[src/rtl/reaction_round_sequencer.sv]
// Reaction-time game round controller: arm, random fore-period, stimulus, result.
// Owns round timing, the target LED, the saturating centisecond score and the best score.
//
// state  | meaning
// IDLE   | one cycle after reset release
// ARM    | LEDs dark, waiting for every switch to be released
// WAIT   | random fore-period; any switch here is a false start
// GO     | target LED lit, score counting ticks
// RESULT | score held, LEDs blink (all-ones on hit, 0101.. on foul)
module reaction_round_sequencer #(
   parameter int NUM_LEDS    = 10,
   parameter int TICK_DIV    = 500000,
   parameter int MIN_WAIT    = 100,
   parameter int RESULT_HOLD = 300,
   parameter int MAX_SCORE   = 9999
) (
   input  logic                clk,
   input  logic                reset,
   input  logic [NUM_LEDS-1:0] SW,
   input  logic                clr_best,
   output logic [NUM_LEDS-1:0] LED,
   output logic [13:0]         score,
   output logic [13:0]         best,
   output logic                score_valid,
   output logic                foul,
   output logic [2:0]          phase
);

   typedef enum logic [2:0] {
      S_IDLE   = 3'd0,
      S_ARM    = 3'd1,
      S_WAIT   = 3'd2,
      S_GO     = 3'd3,
      S_RESULT = 3'd4
   } state_t;

   localparam int                TW            = (TICK_DIV > 1) ? $clog2(TICK_DIV) : 1;
   localparam logic [TW-1:0]     L_TICK_LOAD   = TW'(TICK_DIV - 1);
   localparam logic [15:0]       L_MIN_WAIT    = 16'(MIN_WAIT);
   localparam logic [15:0]       L_RESULT_HOLD = 16'(RESULT_HOLD);
   localparam logic [13:0]       L_MAX_SCORE   = 14'(MAX_SCORE);
   localparam logic [4:0]        L_BLINK_LOAD  = 5'd24;
   localparam logic [NUM_LEDS-1:0] L_ALT       = NUM_LEDS'({NUM_LEDS{2'b01}});
   localparam logic [NUM_LEDS-1:0] L_ALL       = '1;

   state_t              r_state;
   logic [NUM_LEDS-1:0] r_sw_meta;
   logic [NUM_LEDS-1:0] r_sw_s;
   logic [15:0]         r_lfsr;
   logic [TW-1:0]       r_tick_cnt;
   logic [15:0]         r_ticks;
   logic [4:0]          r_blink_cnt;
   logic [15:0]         r_wait_len;
   logic [3:0]          r_target;
   logic [NUM_LEDS-1:0] r_led;
   logic [13:0]         r_score;
   logic [13:0]         r_best;
   logic                r_score_valid;
   logic                r_foul;

   logic                w_tick;
   logic [15:0]         w_ticks_next;
   logic                w_any_sw;
   logic                w_one_sw;
   logic                w_hit;
   logic [NUM_LEDS-1:0] w_target_oh;
   logic [3:0]          w_target_new;
   logic [13:0]         w_score_next;
   logic                w_lfsr_fb;

   assign w_tick       = (r_tick_cnt == '0);
   assign w_ticks_next = r_ticks + 16'd1;
   assign w_any_sw     = (r_sw_s != '0);
   assign w_one_sw     = w_any_sw && ((r_sw_s & (r_sw_s - NUM_LEDS'(1))) == '0);
   assign w_target_oh  = NUM_LEDS'(1) << r_target;
   assign w_hit        = ((r_sw_s & w_target_oh) != '0) && w_one_sw;
   assign w_target_new = 4'(32'(r_lfsr[11:8]) % NUM_LEDS);
   assign w_lfsr_fb    = r_lfsr[0] ^ r_lfsr[2] ^ r_lfsr[3] ^ r_lfsr[5];
   // a switch landing on a tick edge counts that tick
   assign w_score_next = (w_tick && r_score != L_MAX_SCORE) ? r_score + 14'd1 : r_score;

   always_ff @(posedge clk or negedge reset) begin
      if (!reset) begin
         r_sw_meta <= '0;
         r_sw_s    <= '0;
         r_lfsr    <= 16'hACE1;
      end else begin
         r_sw_meta <= SW;
         r_sw_s    <= r_sw_meta;
         r_lfsr    <= {w_lfsr_fb, r_lfsr[15:1]};
      end
   end

   always_ff @(posedge clk or negedge reset) begin
      if (!reset) begin
         r_state       <= S_IDLE;
         r_tick_cnt    <= L_TICK_LOAD;
         r_ticks       <= '0;
         r_blink_cnt   <= L_BLINK_LOAD;
         r_wait_len    <= '0;
         r_target      <= '0;
         r_led         <= '0;
         r_score       <= '0;
         r_best        <= L_MAX_SCORE;
         r_score_valid <= 1'b0;
         r_foul        <= 1'b0;
      end else begin
         r_score_valid <= 1'b0;
         if (w_tick) begin
            r_tick_cnt <= L_TICK_LOAD;
            r_ticks    <= w_ticks_next;
         end else begin
            r_tick_cnt <= r_tick_cnt - TW'(1);
         end
         if (r_state != S_RESULT) r_blink_cnt <= L_BLINK_LOAD;

         // every transition below also restarts the tick timers
         case (r_state)
            S_IDLE: begin
               r_state    <= S_ARM;
               r_tick_cnt <= L_TICK_LOAD;
               r_ticks    <= '0;
            end
            S_ARM: begin
               if (!w_any_sw) begin
                  r_state    <= S_WAIT;
                  r_wait_len <= L_MIN_WAIT + {8'd0, r_lfsr[7:0]};
                  r_target   <= w_target_new;
                  r_tick_cnt <= L_TICK_LOAD;
                  r_ticks    <= '0;
               end
            end
            S_WAIT: begin
               if (w_any_sw) begin
                  r_state       <= S_RESULT;
                  r_foul        <= 1'b1;
                  r_score       <= L_MAX_SCORE;
                  r_score_valid <= 1'b1;
                  r_led         <= L_ALT;
                  r_tick_cnt    <= L_TICK_LOAD;
                  r_ticks       <= '0;
               end else if (w_tick && w_ticks_next == r_wait_len) begin
                  r_state    <= S_GO;
                  r_score    <= '0;
                  r_led      <= w_target_oh;
                  r_tick_cnt <= L_TICK_LOAD;
                  r_ticks    <= '0;
               end
            end
            S_GO: begin
               if (w_hit) begin
                  r_state       <= S_RESULT;
                  r_foul        <= 1'b0;
                  r_score       <= w_score_next;
                  r_score_valid <= 1'b1;
                  r_led         <= L_ALL;
                  r_tick_cnt    <= L_TICK_LOAD;
                  r_ticks       <= '0;
                  if (w_score_next < r_best) r_best <= w_score_next;
               end else if (w_any_sw || w_score_next == L_MAX_SCORE) begin
                  r_state       <= S_RESULT;
                  r_foul        <= 1'b1;
                  r_score       <= L_MAX_SCORE;
                  r_score_valid <= 1'b1;
                  r_led         <= L_ALT;
                  r_tick_cnt    <= L_TICK_LOAD;
                  r_ticks       <= '0;
               end else begin
                  r_score <= w_score_next;
               end
            end
            S_RESULT: begin
               if (w_tick) begin
                  if (w_ticks_next == L_RESULT_HOLD) begin
                     r_state    <= S_ARM;
                     r_foul     <= 1'b0;
                     r_led      <= '0;
                     r_tick_cnt <= L_TICK_LOAD;
                     r_ticks    <= '0;
                  end else if (r_blink_cnt == '0) begin
                     r_blink_cnt <= L_BLINK_LOAD;
                     r_led       <= ~r_led;
                  end else begin
                     r_blink_cnt <= r_blink_cnt - 5'd1;
                  end
               end
            end
            default: r_state <= S_IDLE;
         endcase

         // clear has priority over a coincident best-score improvement
         if (clr_best) r_best <= L_MAX_SCORE;
      end
   end

   assign LED         = r_led;
   assign score       = r_score;
   assign best        = r_best;
   assign score_valid = r_score_valid;
   assign foul        = r_foul;
   assign phase       = r_state;

endmodule

[config.mk]
export PLATFORM = ihp-sg13g2
export DESIGN_NAME = reaction_round_sequencer
export DESIGN_NICKNAME = d
export VERILOG_FILES = /design/src/rtl/reaction_round_sequencer.sv
export SDC_FILE = /design/constraint.sdc
export NUM_CORES = 1
export LEC_CHECK = 0
export BUFFER_PORTS_ARGS = -buffer_cell sg13g2_buf_2
export CAP_MARGIN = 20
export CORE_ASPECT_RATIO = 1.5
export CORE_UTILIZATION = 40
export CTS_BUF_LIST = sg13g2_buf_4
export CTS_CLUSTER_SIZE = 6
export DETAILED_ROUTE_END_ITERATION = 7
export HOLD_SLACK_MARGIN = 0.05
export PLACE_DENSITY_LB_ADDON = 0.25
export SKIP_CTS_REPAIR_TIMING = 1
export SYNTH_ARGS = -nofsm -noshare
export SYNTH_HDL_FRONTEND = slang
export SYNTH_SLANG_ARGS = --single-unit
[constraint.sdc]
create_clock -name clk -period 5.5 [get_ports clk]
set_input_delay 0.825 -clock clk [delete_from_list [all_inputs] [get_ports clk]]
set_output_delay 0.825 -clock clk [all_outputs]
set_load 0.1 [all_outputs]
=== After elaboration in Yosys (flattened, before gate mapping) ===
Index checks and enable logic that the tools add are counted.

* Divide/modulo/power cells: 1
* $add $sub $neg: 6
* Bitwise gates (word level): 7
* Shifts and indexed selects: 1
* Eq/ne operators: 16
* Reduce and logical (&&, ||, !) cells: 22
* $lt $le $gt $ge: 1
* Muxes and demuxes: 59

{| class="wikitable"
|+ Operator list
! operator !! count
|-
| 19-bit two-way mux || 8
|-
| 16-bit two-way mux || 8
|-
| 14-bit two-way mux || 9
|-
| 19-bit case mux with 5 select lines || 1
|-
| 16-bit case mux with 5 select lines || 1
|-
| 10-bit two-way mux || 7
|-
| 4-bit by 4-bit modulo with 32-bit output (second input constant) || 1
|-
| 10-bit case mux with 3 select lines || 1
|-
| 14-bit case mux with 2 select lines || 1
|-
| 5-bit two-way mux || 5
|-
| 3-bit two-way mux || 7
|-
| 10-bit bitwise AND || 2
|-
| 10-bit nonzero test || 2
|-
| 19-bit zero test || 1
|-
| 19-bit by 1-bit subtractor with 19-bit output (second input constant) || 1
|-
| 16-bit by 1-bit adder with 16-bit output (second input constant) || 1
|-
| 16-bit == test || 1
|-
| 16-bit by 9-bit == test with 1-bit output (second input constant) || 1
|-
| 3-bit case mux with 5 select lines || 1
|-
| 5-bit AND reduction || 3
|-
| 14-bit by 1-bit adder with 14-bit output (second input constant) || 1
|-
| 14-bit == test (second input constant) || 1
|-
| 14-bit less-than comparator || 1
|-
| 14-bit != test (second input constant) || 1
|-
| other kinds (24) || 47
|}

* Output and inout bits: 43
* Input port bits: 13
* Logic and storage cells: 127
* Register bits after elaboration: 139

=== Logic depth before layout (Yosys ltp) ===
Gate-level depths: netlist of the first run.

* Depth in word-level cells: 8
* Gate-level depth with buffers: 16
* Depth with buffers taken out: 9

=== Worst setup path after synthesis of the first run ===
Ideal clock, no wire load.

* Path type: flip-flop to flip-flop
* From: register r_score[1], in the netlist score[1]
* To: register r_best[10], in the netlist best[10]
* Arrival time: 2.270 ns
* Setup time: 0.122 ns
* Path buffers: 6
* Required time: 5.378 ns
* Setup slack: 3.108 ns
* Period minus slack after synthesis: 2.392 ns
* Stages on the path, launching flop included: 16
* Path through: dfrbpq_1 > buf_4 > and2_1 > buf_4 > and3_1 > buf_4 > nand4_1 > buf_2 > xor2_1 > a22oi_1 > and4_1 > a221oi_1 > a221oi_1 > buf_4 > buf_16 > mux2_1

* Cells in the longest elaborated chain, start to end: 7
* Elaborated cells on any way between the ends: 11
* Those cells by class: add/sub: 1; order compare: 1; eq/ne: 1; mux: 5; reduce/logical: 3

{| class="wikitable"
|+ Ends and longest elaborated chain
! what !! line !! text
|-
| start: declaration || 56 || <nowiki>logic [13:0] r_score;</nowiki>
|-
| start signal: assignment || 154 || <nowiki>r_score <= w_score_next;</nowiki>
|-
| start signal: assignment || 169 || <nowiki>r_score <= w_score_next;</nowiki>
|-
| branches (longest 2 deep; another with 14-bit by 1-bit adder with 14-bit output) || n/a ||
|-
| 14-bit two-way mux * || 80 || <nowiki>assign w_score_next = (w_tick && r_score != L_MAX_SCORE) ? r_score + 14'd1 : r_score;</nowiki>
|-
| branches (longest 4 deep; another with 14-bit less-than comparator) || n/a ||
|-
| end signal: assignment || 159 || <nowiki>if (w_score_next < r_best) r_best <= w_score_next;</nowiki>
|-
| end: declaration || 57 || <nowiki>logic [13:0] r_best;</nowiki>
|}

Mark *: on every way between the ends. The select of a mux whose other input is x is not followed.
A chain may end at the register's enable or synchronous reset.

=== Final worst setup path of the first run ===
* From: register r_tick_cnt[0]
* To: register r_best[3], in the netlist best[3]

* Cells in the longest elaborated chain, start to end: 7
* Elaborated cells on any way between the ends: 10
* Those cells by class: order compare: 1; mux: 5; reduce/logical: 4

{| class="wikitable"
|+ Ends and longest elaborated chain
! what !! line !! text
|-
| start: declaration || 50 || <nowiki>logic [TW-1:0] r_tick_cnt;</nowiki>
|-
| start signal: assignment || 113 || <nowiki>r_tick_cnt <= r_tick_cnt - TW'(1);</nowiki>
|-
| 19-bit zero test * || 71 || <nowiki>assign w_tick = (r_tick_cnt == '0);</nowiki>
|-
| 1-bit logical AND * || 80 ||
|-
| 14-bit two-way mux * || 80 ||
|-
| branches (longest 4 deep; another with 14-bit less-than comparator) || n/a ||
|}

Marked as above.

==> results of run 1 <==
## state kept, by name, summed over array words and instances (netlist names), 4 cells and up
register / count
r_sw_s: 10
r_ticks: 16
LED: 10
r_tick_cnt: 19
r_lfsr: 16
r_sw_meta: 10
score: 14
r_blink_cnt: 5
best: 14
r_wait_len: 9
r_target: 4
## power groups by stage
stage	sequential, mW	combinational [mW]	clock (mW)
CTS	1.37	0.106	0.592
global route	1.38	0.117	0.639
finish	1.37	0.104	0.579
detailed placement	1.39	0.105	0
floorplan	1.39	0.0665	0
global placement	1.39	0.103	0
## area by class of cell
type                    instances  area, um2  area share (%)
clock buffers                  49        711            4.88
clock inverters                 4       21.8           0.149
inverters                      43        234            1.61
multi-input cells             603       6240            42.8
flip-flops and latches        132       6470            44.4
repair buffers                110        898            6.16
## how the worst max path moves through the flow
stage                          end           from
after CTS                  best[3]  r_tick_cnt[0]
final                      best[3]  r_tick_cnt[0]
after detailed placement   best[6]  r_tick_cnt[0]
after global routing       best[3]  r_tick_cnt[0]
after global placement     best[2]  r_tick_cnt[0]
after floorplan           best[10]       score[1]
## Yosys cell counts
library cell | number | share of area, %
buf_16 | 1 | 0.33
nand3b_1 | 3 | 0.28
and2_1 | 19 | 1.3
a22oi_1 | 8 | 0.63
mux4_1 | 2 | 0.56
and4_1 | 13 | 1.4
nor2_1 | 90 | 4.8
a21o_1 | 14 | 1.3
o21ai_1 | 70 | 4.6
nand2_2 | 2 | 0.16
buf_4 | 10 | 1.1
xor2_1 | 24 | 2.5
nand4_1 | 25 | 2.0
or2_1 | 11 | 0.73
buf_2 | 13 | 0.86
buf_1 | 43 | 2.3
or4_1 | 5 | 0.53
dfrbpq_1 | 132 | 47
and4_2 | 1 | 0.12
buf_8 | 6 | 1.0
inv_1 | 43 | 1.7
a221oi_1 | 9 | 0.95
nor2b_2 | 2 | 0.19
nor3_1 | 39 | 2.6
mux2_1 | 30 | 4.0
nand3_1 | 40 | 2.6
xnor2_1 | 31 | 3.3
and3_1 | 11 | 1.0
nor2_2 | 4 | 0.32
or3_1 | 5 | 0.46
nor4_1 | 14 | 1.1
nand2_1 | 62 | 3.3
nor3_2 | 2 | 0.24
nor2b_1 | 12 | 0.79
nor4_2 | 2 | 0.32
a21oi_1 | 41 | 2.7
nand2b_1 | 12 | 0.79
## critical path, delay by kind of cell (launching register included)
| family | cells | cell delay (ns) |
|---|---|---|
| flip-flops | 1 | 0.22 |
| AND/OR/NAND/NOR | 4 | 1.22 |
| AO/OA/AOI/OAI | 3 | 0.74 |
| buffers and inverters | 2 | 0.55 |
| multiplexers | 1 | 0.21 |
| XOR/XNOR | 1 | 0.21 |
## kinds of logic after synthesis
group / after synthesis / synth area share [%]
multiplexers: 32 / 4.53
buffers and inverters: 116 / 7.27
flip-flops: 132 / 47.2
AO/OA/AOI/OAI: 142 / 10.2
AND/OR/NAND/NOR: 374 / 25.0
XOR/XNOR: 55 / 5.83
## routing by layer
layer	vias up	routed length, um	GRT usage (%)
Metal1	3201	-	-
Metal2	2752	13700	18.4
Metal3	172	9360	9.37
Metal4	0	1270	0.426
Metal5	-	0	0
## stage by stage
stage	total power, mW	setup slack [ns]	cell area [um2]	cells
after global placement	1.49	2.35	13800	888
after global routing	2.13	2.00	14600	941
final	2.06	2.24	14600	941
after detailed placement	1.49	2.28	13800	888
after CTS	2.07	2.26	14600	941
after floorplan	1.46	3.11	13700	851
==> results_dict.tcl, run 1 <==
set metrics [dict create \
    outcome "finished, violations left" \
    violations "max-fanout violations" \
    r2r-end "best[3]" \
    p_int_mw 1.71 \
    synth_cell_types 37 \
    r2r_cells 11 \
    final_nets 952 \
    crit_type "reg2reg" \
    worst_setup_path_start_kind "register" \
    switching_share_pct 16.8 \
    area_growth_pct 6.34 \
    clockRootBuffer "buf_4" \
    die_w_um 186 \
    vias_per_cell 6.51 \
    synth_seq_cells 132 \
    hold_viol 0 \
    synth_area_um2 13700 \
    synthCells 851 \
    htree_num_levels 5 \
    wire_per_inst_um 25.9 \
    portBuffers 55 \
    required_ns 5.77 \
    hold_end "r_sw_s[8]" \
    antenna_found_initial 0 \
    final_common_cell "dfrbpq_1" \
    hold_ws_ns 0.193 \
    rows 59 \
    ant_nets 0 \
    slowest_delay_ns 0.48 \
    ir_drop_uv 2360 \
    dr.pass1.iters 5 \
    tightest_slew_ns 0.545 \
    core_area_um2 33600 \
    crit_slowest_cell "a221oi_1" \
    hold_depth 0 \
    io_pins 56 \
    design.die.area_um2 48700 \
    cts_buffer_depth 3 \
    switchingPower_mw 0.345 \
    skew_ns 0.0146 \
    clk_pin_slew_ns 0.03 \
    ff2ff_setup_slack_ns 2.24 \
    power_frac_comb_pct 5.1 \
    drtIter0Drc 357 \
    final_util_pct 43.4 \
    syn_nets 864 \
    grt_pass1_wl_mm 38.9 \
    start_util_pct 40.8 \
    synth.avg_cell_area_um2 16.1 \
    slew_headroom_pct 78.3 \
    drc_errors 0 \
    die_h_um 262 \
    hp-start "r_sw_meta[8]" \
    grt.total_usage_pct 6.85 \
    ys_seq_area_share_pct 47.2 \
    maxCapViolCount 0 \
    hpwl_mm 18.4 \
    critPathArrivalTime_ns 3.53 \
    r2r-start "r_tick_cnt[0]" \
    grt_max_degree 17 \
    ys_warn_count 1 \
    fillers 2071 \
    final_cell_mix "dfrbpq_1 (132), nor2_1 (90), o21ai_1 (70)" \
    pwr-share-clk_pct 28.1 \
    rsz0062_at_grt "false" \
    num_vias 6125 \
    well_tap_count 0 \
    path_cells "nand4_1 -> nor4_2 -> buf_1 -> nand4_1 -> xor2_1 -> a22oi_1 -> and4_1 -> a221oi_1 -> a221oi_1 -> buf_1 -> mux2_1" \
    cts-buffers-inserted 49 \
    final.period_utilization_pct 59.3 \
    p_per_area_nw_per_um2 141 \
    gp_congestion 0.463 \
    fmax_mhz 307 \
    setup_tns_ns 0 \
    setup_violations 0 \
    power_frac_seq_pct 66.8 \
    tritoncts "done" \
    diodes 0 \
    grt_pass1_vias 6032 \
    fin_crit_ns 3.26 \
    drive_above_1_share_pct 12.4 \
    grt.overflow.total 0 \
    cts_num_sinks 132 \
    routed_wl_mm 24.4 \
    setup.worst_path.end_class "register" \
    clock_latency_ns 0.40 \
    drv_fanout 1 \
    min_path_type "reg2reg" \
    power.leakage_nw 1250 \
    final_max_slew_viol_count 0 \
    critPathMaxFanout 8 \
]
No activity file was read; power rests on OpenSTA's default activity.
==> inputs of run 2 (changes only) <==
ABC_AREA = 1   (was not set)
clock period = 2.75 ns   (was 5.5 ns; I/O delays follow)
==> run 2 against run 1 <==
  * The run still ends with max-fanout violations unresolved
  * Via count fell by 5.9%
  * Largest cell class unchanged
  * Flip-flop and latch count stayed put
  * Sequential share of layout area grew 1.8 points
  * Sequential power is 110% higher
  * Power increased to 2.6 times the previous value
  * Wire length shrank 6.1%
  * Combinational power grew to 12 times the previous value
  * Global-route usage rose by 0.18 points
  * Critical path depth rose by 9
  * Count of clock-buffer cells in the layout stayed put
  * Final cell count up 5.1%
==> results_dict.tcl, run 2 <==
set metrics [dict create \
    outcome "finished, violations left" \
    violations "max-fanout violations" \
    synthTopCellsByArea "dfrbpq_1 (53%), nand2_1 (8.8%), inv_1 (5.2%)" \
    drv_fanout 1 \
    synth_most_common_cell "nand2_1" \
    worst_setup_path_start_kind "register" \
    cts-buffers-inserted 49 \
    synth_area_um2 12300 \
    fillers 1900 \
    core_area_um2 30200 \
    synth_seq_cells 132 \
    worstSetupStartpoint "r_tick_cnt[4]" \
    largest_reg_flops 19 \
    power.leakage_nw 1050 \
    finalNonFillerCells 989 \
    design.die.area_um2 44500 \
    ys_warn_count 1 \
    well_tap_count 0 \
    r2r_cells 20 \
    final_common_cell "nand2_1" \
    setup.worst_path.end_class "register" \
    min_path_type "in2reg" \
    ir_drop_uv 7130 \
    portBuffers 55 \
    gp_congestion 0.483 \
    area_growth_pct 13.8 \
    r2r-start "r_tick_cnt[4]" \
    power_mw 5.37 \
    p_per_area_nw_per_um2 383 \
    regArea_um2 6470 \
    final.period_utilization_pct 93.4 \
    synthCells 818 \
    crit_slowest_cell "dfrbpq_1" \
    tritoncts "done" \
    dr.pass1.iters 5 \
    drive_above_1_share_pct 16.2 \
    grt.overflow.total 0 \
    syn_nets 831 \
    multi_input_comb_area_um2 4980 \
    final_cell_mix "nand2_1 (143), dfrbpq_1 (130), inv_1 (121)" \
    critPathMaxFanout 8 \
    cp-endpoint "score[12]" \
    grt_pass1_wl_mm 36.3 \
    fmax_mhz 389 \
    io_pins 56 \
    synth_cell_types 32 \
    ant_nets 0 \
    skew_ns 0.0128 \
    clock_latency_ns 0.38 \
    yosys.area.top_type "dfrbpq_1" \
    regMostFlops "r_tick_cnt" \
    grt_max_degree 17 \
    clk_pin_slew_ns 0.04 \
    setup_tns_ns 0 \
    setup_violations 0 \
    routed_wl_mm 22.9 \
    synth.avg_cell_area_um2 15.0 \
    cts_buffer_depth 3 \
    maxCapViolCount 0 \
    hold_viol 0 \
    path_cells "inv_1 -> nor3_1 -> nand4_1 -> buf_4 -> nor3_2 -> nand2_1 -> xnor2_1 -> inv_1 -> nor3_1 -> nand3_1 -> nand3b_1 -> nor3_2 -> nand4_1 -> buf_2 -> nand3_1 -> buf_8 -> inv_4 -> nor2_2 -> buf_1 -> o21ai_1" \
    clockRootBuffer "buf_4" \
    antenna_found_initial 0 \
    top_regs "r_tick_cnt: 19 flops, r_lfsr: 16 flops, r_ticks: 16 flops" \
    num_vias 5765 \
    r2r-end "score[12]" \
    required_ns 3.00 \
    vias_per_cell 5.83 \
    die_h_um 250 \
    start_util_pct 40.8 \
    diodes 0 \
    ys_seq_area_share_pct 52.5 \
    hpwl_mm 17.4 \
    synth-main-ff-cell "dfrbpq_1" \
    grt_pass1_vias 5803 \
    tightest_slew_ns 0.520 \
    critPathArrivalTime_ns 2.82 \
    cts_num_sinks 132 \
    rows 56 \
    drc_errors 0 \
    wire_per_inst_um 23.2 \
    final_nets 1000 \
    final_max_slew_viol_count 0 \
    crit_type "reg2reg" \
    slowest_delay_ns 0.23 \
    ff2ff_setup_slack_ns 0.18 \
    drtIter0Drc 272 \
    slew_headroom_pct 79.3 \
    grt.total_usage_pct 7.02 \
    final_util_pct 46.4 \
    die_w_um 178 \
    yosys.area.top_type_share_pct 52.5 \
    fin_crit_ns 2.57 \
    dp_cells 915 \
    htree_num_levels 5 \
    synth.top_cells.by_count "nand2_1 (149), dfrbpq_1 (132), inv_1 (117), nor2_1 (76), o21ai_1 (52)" \
]
run 2: cell types whose count changed after synthesis, moves of 13 or more:
cell,delta
nand2_1,+87
inv_1,+74
buf_1,-31
mux2_1,-30
o21ai_1,-18
xor2_1,-18
nor2_1,-14
and2_1,-13
and4_1,-13
nor3_1,-13
run 2: metal layers:
| metal | global-route usage (%) | wire [um] |
|---|---|---|
| Metal5 | 0 | 0 |
| Metal4 | 0.160 | 843 |
| Metal3 | 10.7 | 9540 |
| Metal2 | 18.0 | 12500 |
run 2: power breakdown:
| group | switching (mW) | internal, mW | total [mW] |
|---|---|---|---|
| registers | 0.124 | 2.82 | 2.94 |
| clock network | 0.506 | 0.653 | 1.16 |
| logic | 0.955 | 0.311 | 1.27 |
| total | 1.59 | 3.78 | 5.37 |
run 2: logic make-up after synthesis:
group | count (synthesis) | share of synthesized area, %
xor+xnor | 29 | 3.42
flops | 132 | 52.5
simple gates | 395 | 27.2
buf+inv | 143 | 7.47
compound gates | 119 | 9.37
run 2: final cells by class:
| cell class | instances | share of cell area (%) |
|---|---|---|
| Clock buffer | 49 | 5.08 |
| Clock inverter | 4 | 0.155 |
| Inverter | 119 | 4.68 |
| Multi-Input combinational cell | 543 | 35.5 |
| Sequential cell | 132 | 46.2 |
| Timing Repair Buffer | 142 | 8.38 |
run 2: worst min-delay path by stage:
stage	from	endpoint	cells after the start
3_3_place_gp	r_sw_meta[1]	r_sw_s[1]	0
4_1_cts	SW[4]	r_sw_meta[4]	1
3_5_place_dp	r_sw_meta[9]	r_sw_s[9]	0
5_1_grt	SW[3]	r_sw_meta[3]	1
6_report	SW[4]	r_sw_meta[4]	1
2_1_floorplan	r_sw_meta[0]	r_sw_s[0]	0
run 2: through the flow:
step	hold slack, ns	setup WS, ns	instance area (um2)
after floorplan	0.184	0.348	12300
after global placement	0.184	-0.0388	13000
after detailed placement	0.184	-0.0986	13000
after CTS	0.0963	-0.124	13800
after global routing	0.0669	-0.0290	14000
final	0.126	0.181	14000
run 2: worst max-delay path, delay by kind of cell, from the launching register on:
kind            cells  cell delay, ns
simple gates       11            1.38
flops               1            0.23
buf+inv             7            0.63
xor+xnor            1            0.17
compound gates      1            0.05
==> inputs of run 3 (changes only) <==
CELL_PAD_IN_SITES_DETAIL_PLACEMENT = 0   (was not set)
CELL_PAD_IN_SITES_GLOBAL_PLACEMENT = 1   (was not set)
==> run 3 against run 2 <==
  * The flow still finishes with violations (max-fanout violations)
  * Register-to-register slack gained 0.04 ns
  * Combinational power grew 4%
  * Wire length grew 2.4%
  * Final area grew 0.44%
  * Sequential power is essentially flat
  * Worst setup slack gained 0.035 ns
  * Worst hold slack lost 0.0039 ns
  * Non-clock buffer count grew 6
  * Flip-flop and latch count is the same
  * Clock power is essentially flat
==> results_dict.tcl, run 3 (synthesis gave the netlist of run 2 again) <==
set metrics [dict create \
    cts_buffer_depth 3 \
    regMostFlops "r_tick_cnt" \
    clk_pin_slew_ns 0.04 \
    finalNonFillerCells 995 \
    final.period_utilization_pct 92.1 \
    slew_headroom_pct 86.3 \
    hold_viol 0 \
    well_tap_count 0 \
    clock_latency_ns 0.39 \
    power.leakage_nw 1050 \
    setup.worst_path.end_class "register" \
    critPathArrivalTime_ns 2.78 \
    core_area_um2 30200 \
    routed_wl_mm 23.5 \
    grt_max_degree 17 \
    metal2_length_mm 13.3 \
    drtIter0Drc 273 \
    hpwl_mm 17.9 \
    required_ns 2.99 \
    crit_type "reg2reg" \
    num_vias 5794 \
    slowest_delay_ns 0.22 \
    fin_ws_ns 0.216 \
    violations "max-fanout violations" \
    power_mw 5.43 \
    htree_num_levels 5 \
    p_per_area_nw_per_um2 386 \
    io_pins 56 \
    dp_cells 927 \
    critPathMaxFanout 5 \
    largest_reg_flops 19 \
    fin_crit_ns 2.53 \
    grt.overflow.total 0 \
    fillers 1866 \
    outcome "finished, violations left" \
    fmax_mhz 395 \
    tritoncts "done" \
    path_cells "nand2_2 -> nor2_2 -> nand2_2 -> nor3_2 -> nand4_1 -> nor2_2 -> nand3_1 -> nor2_2 -> nand4_1 -> buf_2 -> nor2_2 -> nand2_2 -> nor2b_2 -> nand2_2 -> xnor2_1 -> nand4_1 -> buf_2 -> nand3_1 -> buf_2 -> inv_4 -> nor2_2 -> buf_2 -> o21ai_1" \
    final_common_cell "nand2_1" \
    top_regs "r_tick_cnt: 19 flops, r_lfsr: 16 flops, r_ticks: 16 flops" \
    ir_drop_uv 9150 \
    area_growth_pct 14.3 \
    final_max_slew_viol_count 0 \
    drv_fanout 1 \
    dpl_worst_slack_ns -0.0330 \
    wire_per_inst_um 23.6 \
    grt_pass1_vias 5773 \
    maxCapViolCount 0 \
    drc_errors 0 \
    drive_above_1_share_pct 16.3 \
    rows 56 \
    diodes 0 \
    dr_wl_metal4_um 472 \
    die_h_um 250 \
    crit_top_cell "nor2_2" \
    worst_setup_path_start_kind "register" \
    final_nets 1006 \
    gp_congestion 0.464 \
    ant_nets 0 \
    tightest_slew_ns 0.345 \
    die_w_um 178 \
    grt_pass1_wl_mm 36.6 \
    cts-buffers-inserted 49 \
    clockRootBuffer "buf_4" \
    setup_violations 0 \
    min_path_type "in2reg" \
    vias_per_cell 5.82 \
    dr.pass1.iters 5 \
    wl_metal3_mm 9.73 \
    final_cell_mix "nand2_1 (144), dfrbpq_1 (131), inv_1 (121)" \
    start_util_pct 40.8 \
    cts_num_sinks 132 \
    grt.total_usage_pct 7.12 \
    portBuffers 55 \
    crit_slowest_cell "dfrbpq_1" \
    design.die.area_um2 44500 \
    antenna_found_initial 0 \
    skew_ns 0.0151 \
]
[run 3: final timing paths]
kind | start | to | slack, ns | depth (start not counted)
max in group asynchronous | reset | score[4] | 1.73 | 4
worst min register to register | r_sw_meta[9] | r_sw_s[9] | 0.18 | 0
worst max register to register | r_tick_cnt[0] | score[12] | 0.22 | 23
min in group asynchronous | reset | r_sw_meta[3] | 0.22 | 1
worst min-delay path | SW[2] | r_sw_meta[2] | 0.12 | 1
worst max-delay path | r_tick_cnt[0] | score[12] | 0.22 | 23
[run 3: metal layers]
layer / share of wire (%) / GRT usage (%) / up-vias
Metal5: 0 / 0 / -
Metal4: 2.0 / 0.0499 / 0
Metal3: 41 / 10.6 / 77
Metal2: 57 / 18.6 / 2598
Metal1: - / - / 3119
[run 3: critical path: cells and delay by family, from the launching register on]
kind                      cells  cell delay [ns]
AOI/OAI and AO/OA             1             0.11
xor gates and xnor gates      1             0.11
buffers and inverters         5             0.49
DFF                           1             0.22
and+or+nand+nor              16             1.46
[run 3: per-stage QoR]
stage / utilization, % / TNS [ns] / hold WS [ns] / cell area [um2]
after floorplan: - / 0 / 0.184 / 12300
after global placement: 43.6 / 0 / 0.184 / 13200
after detailed placement: 43.6 / -0.172 / 0.184 / 13200
after CTS: 46.0 / -0.267 / 0.0994 / 13900
after global routing: 46.6 / -0.0832 / 0.0702 / 14100
final: 46.6 / 0 / 0.122 / 14100
[run 3: cell type report]
type,instances,area [um2],area share (%)
clock buffer,49,711,5.06
sequential,132,6470,46.0
timing repair buffer,148,1250,8.87
multi-input combinational,543,4960,35.3
clock inverter,4,21.8,0.155
inverter,119,655,4.66
[run 3: where the power goes]
part           internal (mW)  total (mW)  switching, mW
clock                  0.653        1.17          0.513
combinational          0.342        1.32          0.983
sequential              2.82        2.94          0.123
total                   3.81        5.43           1.62
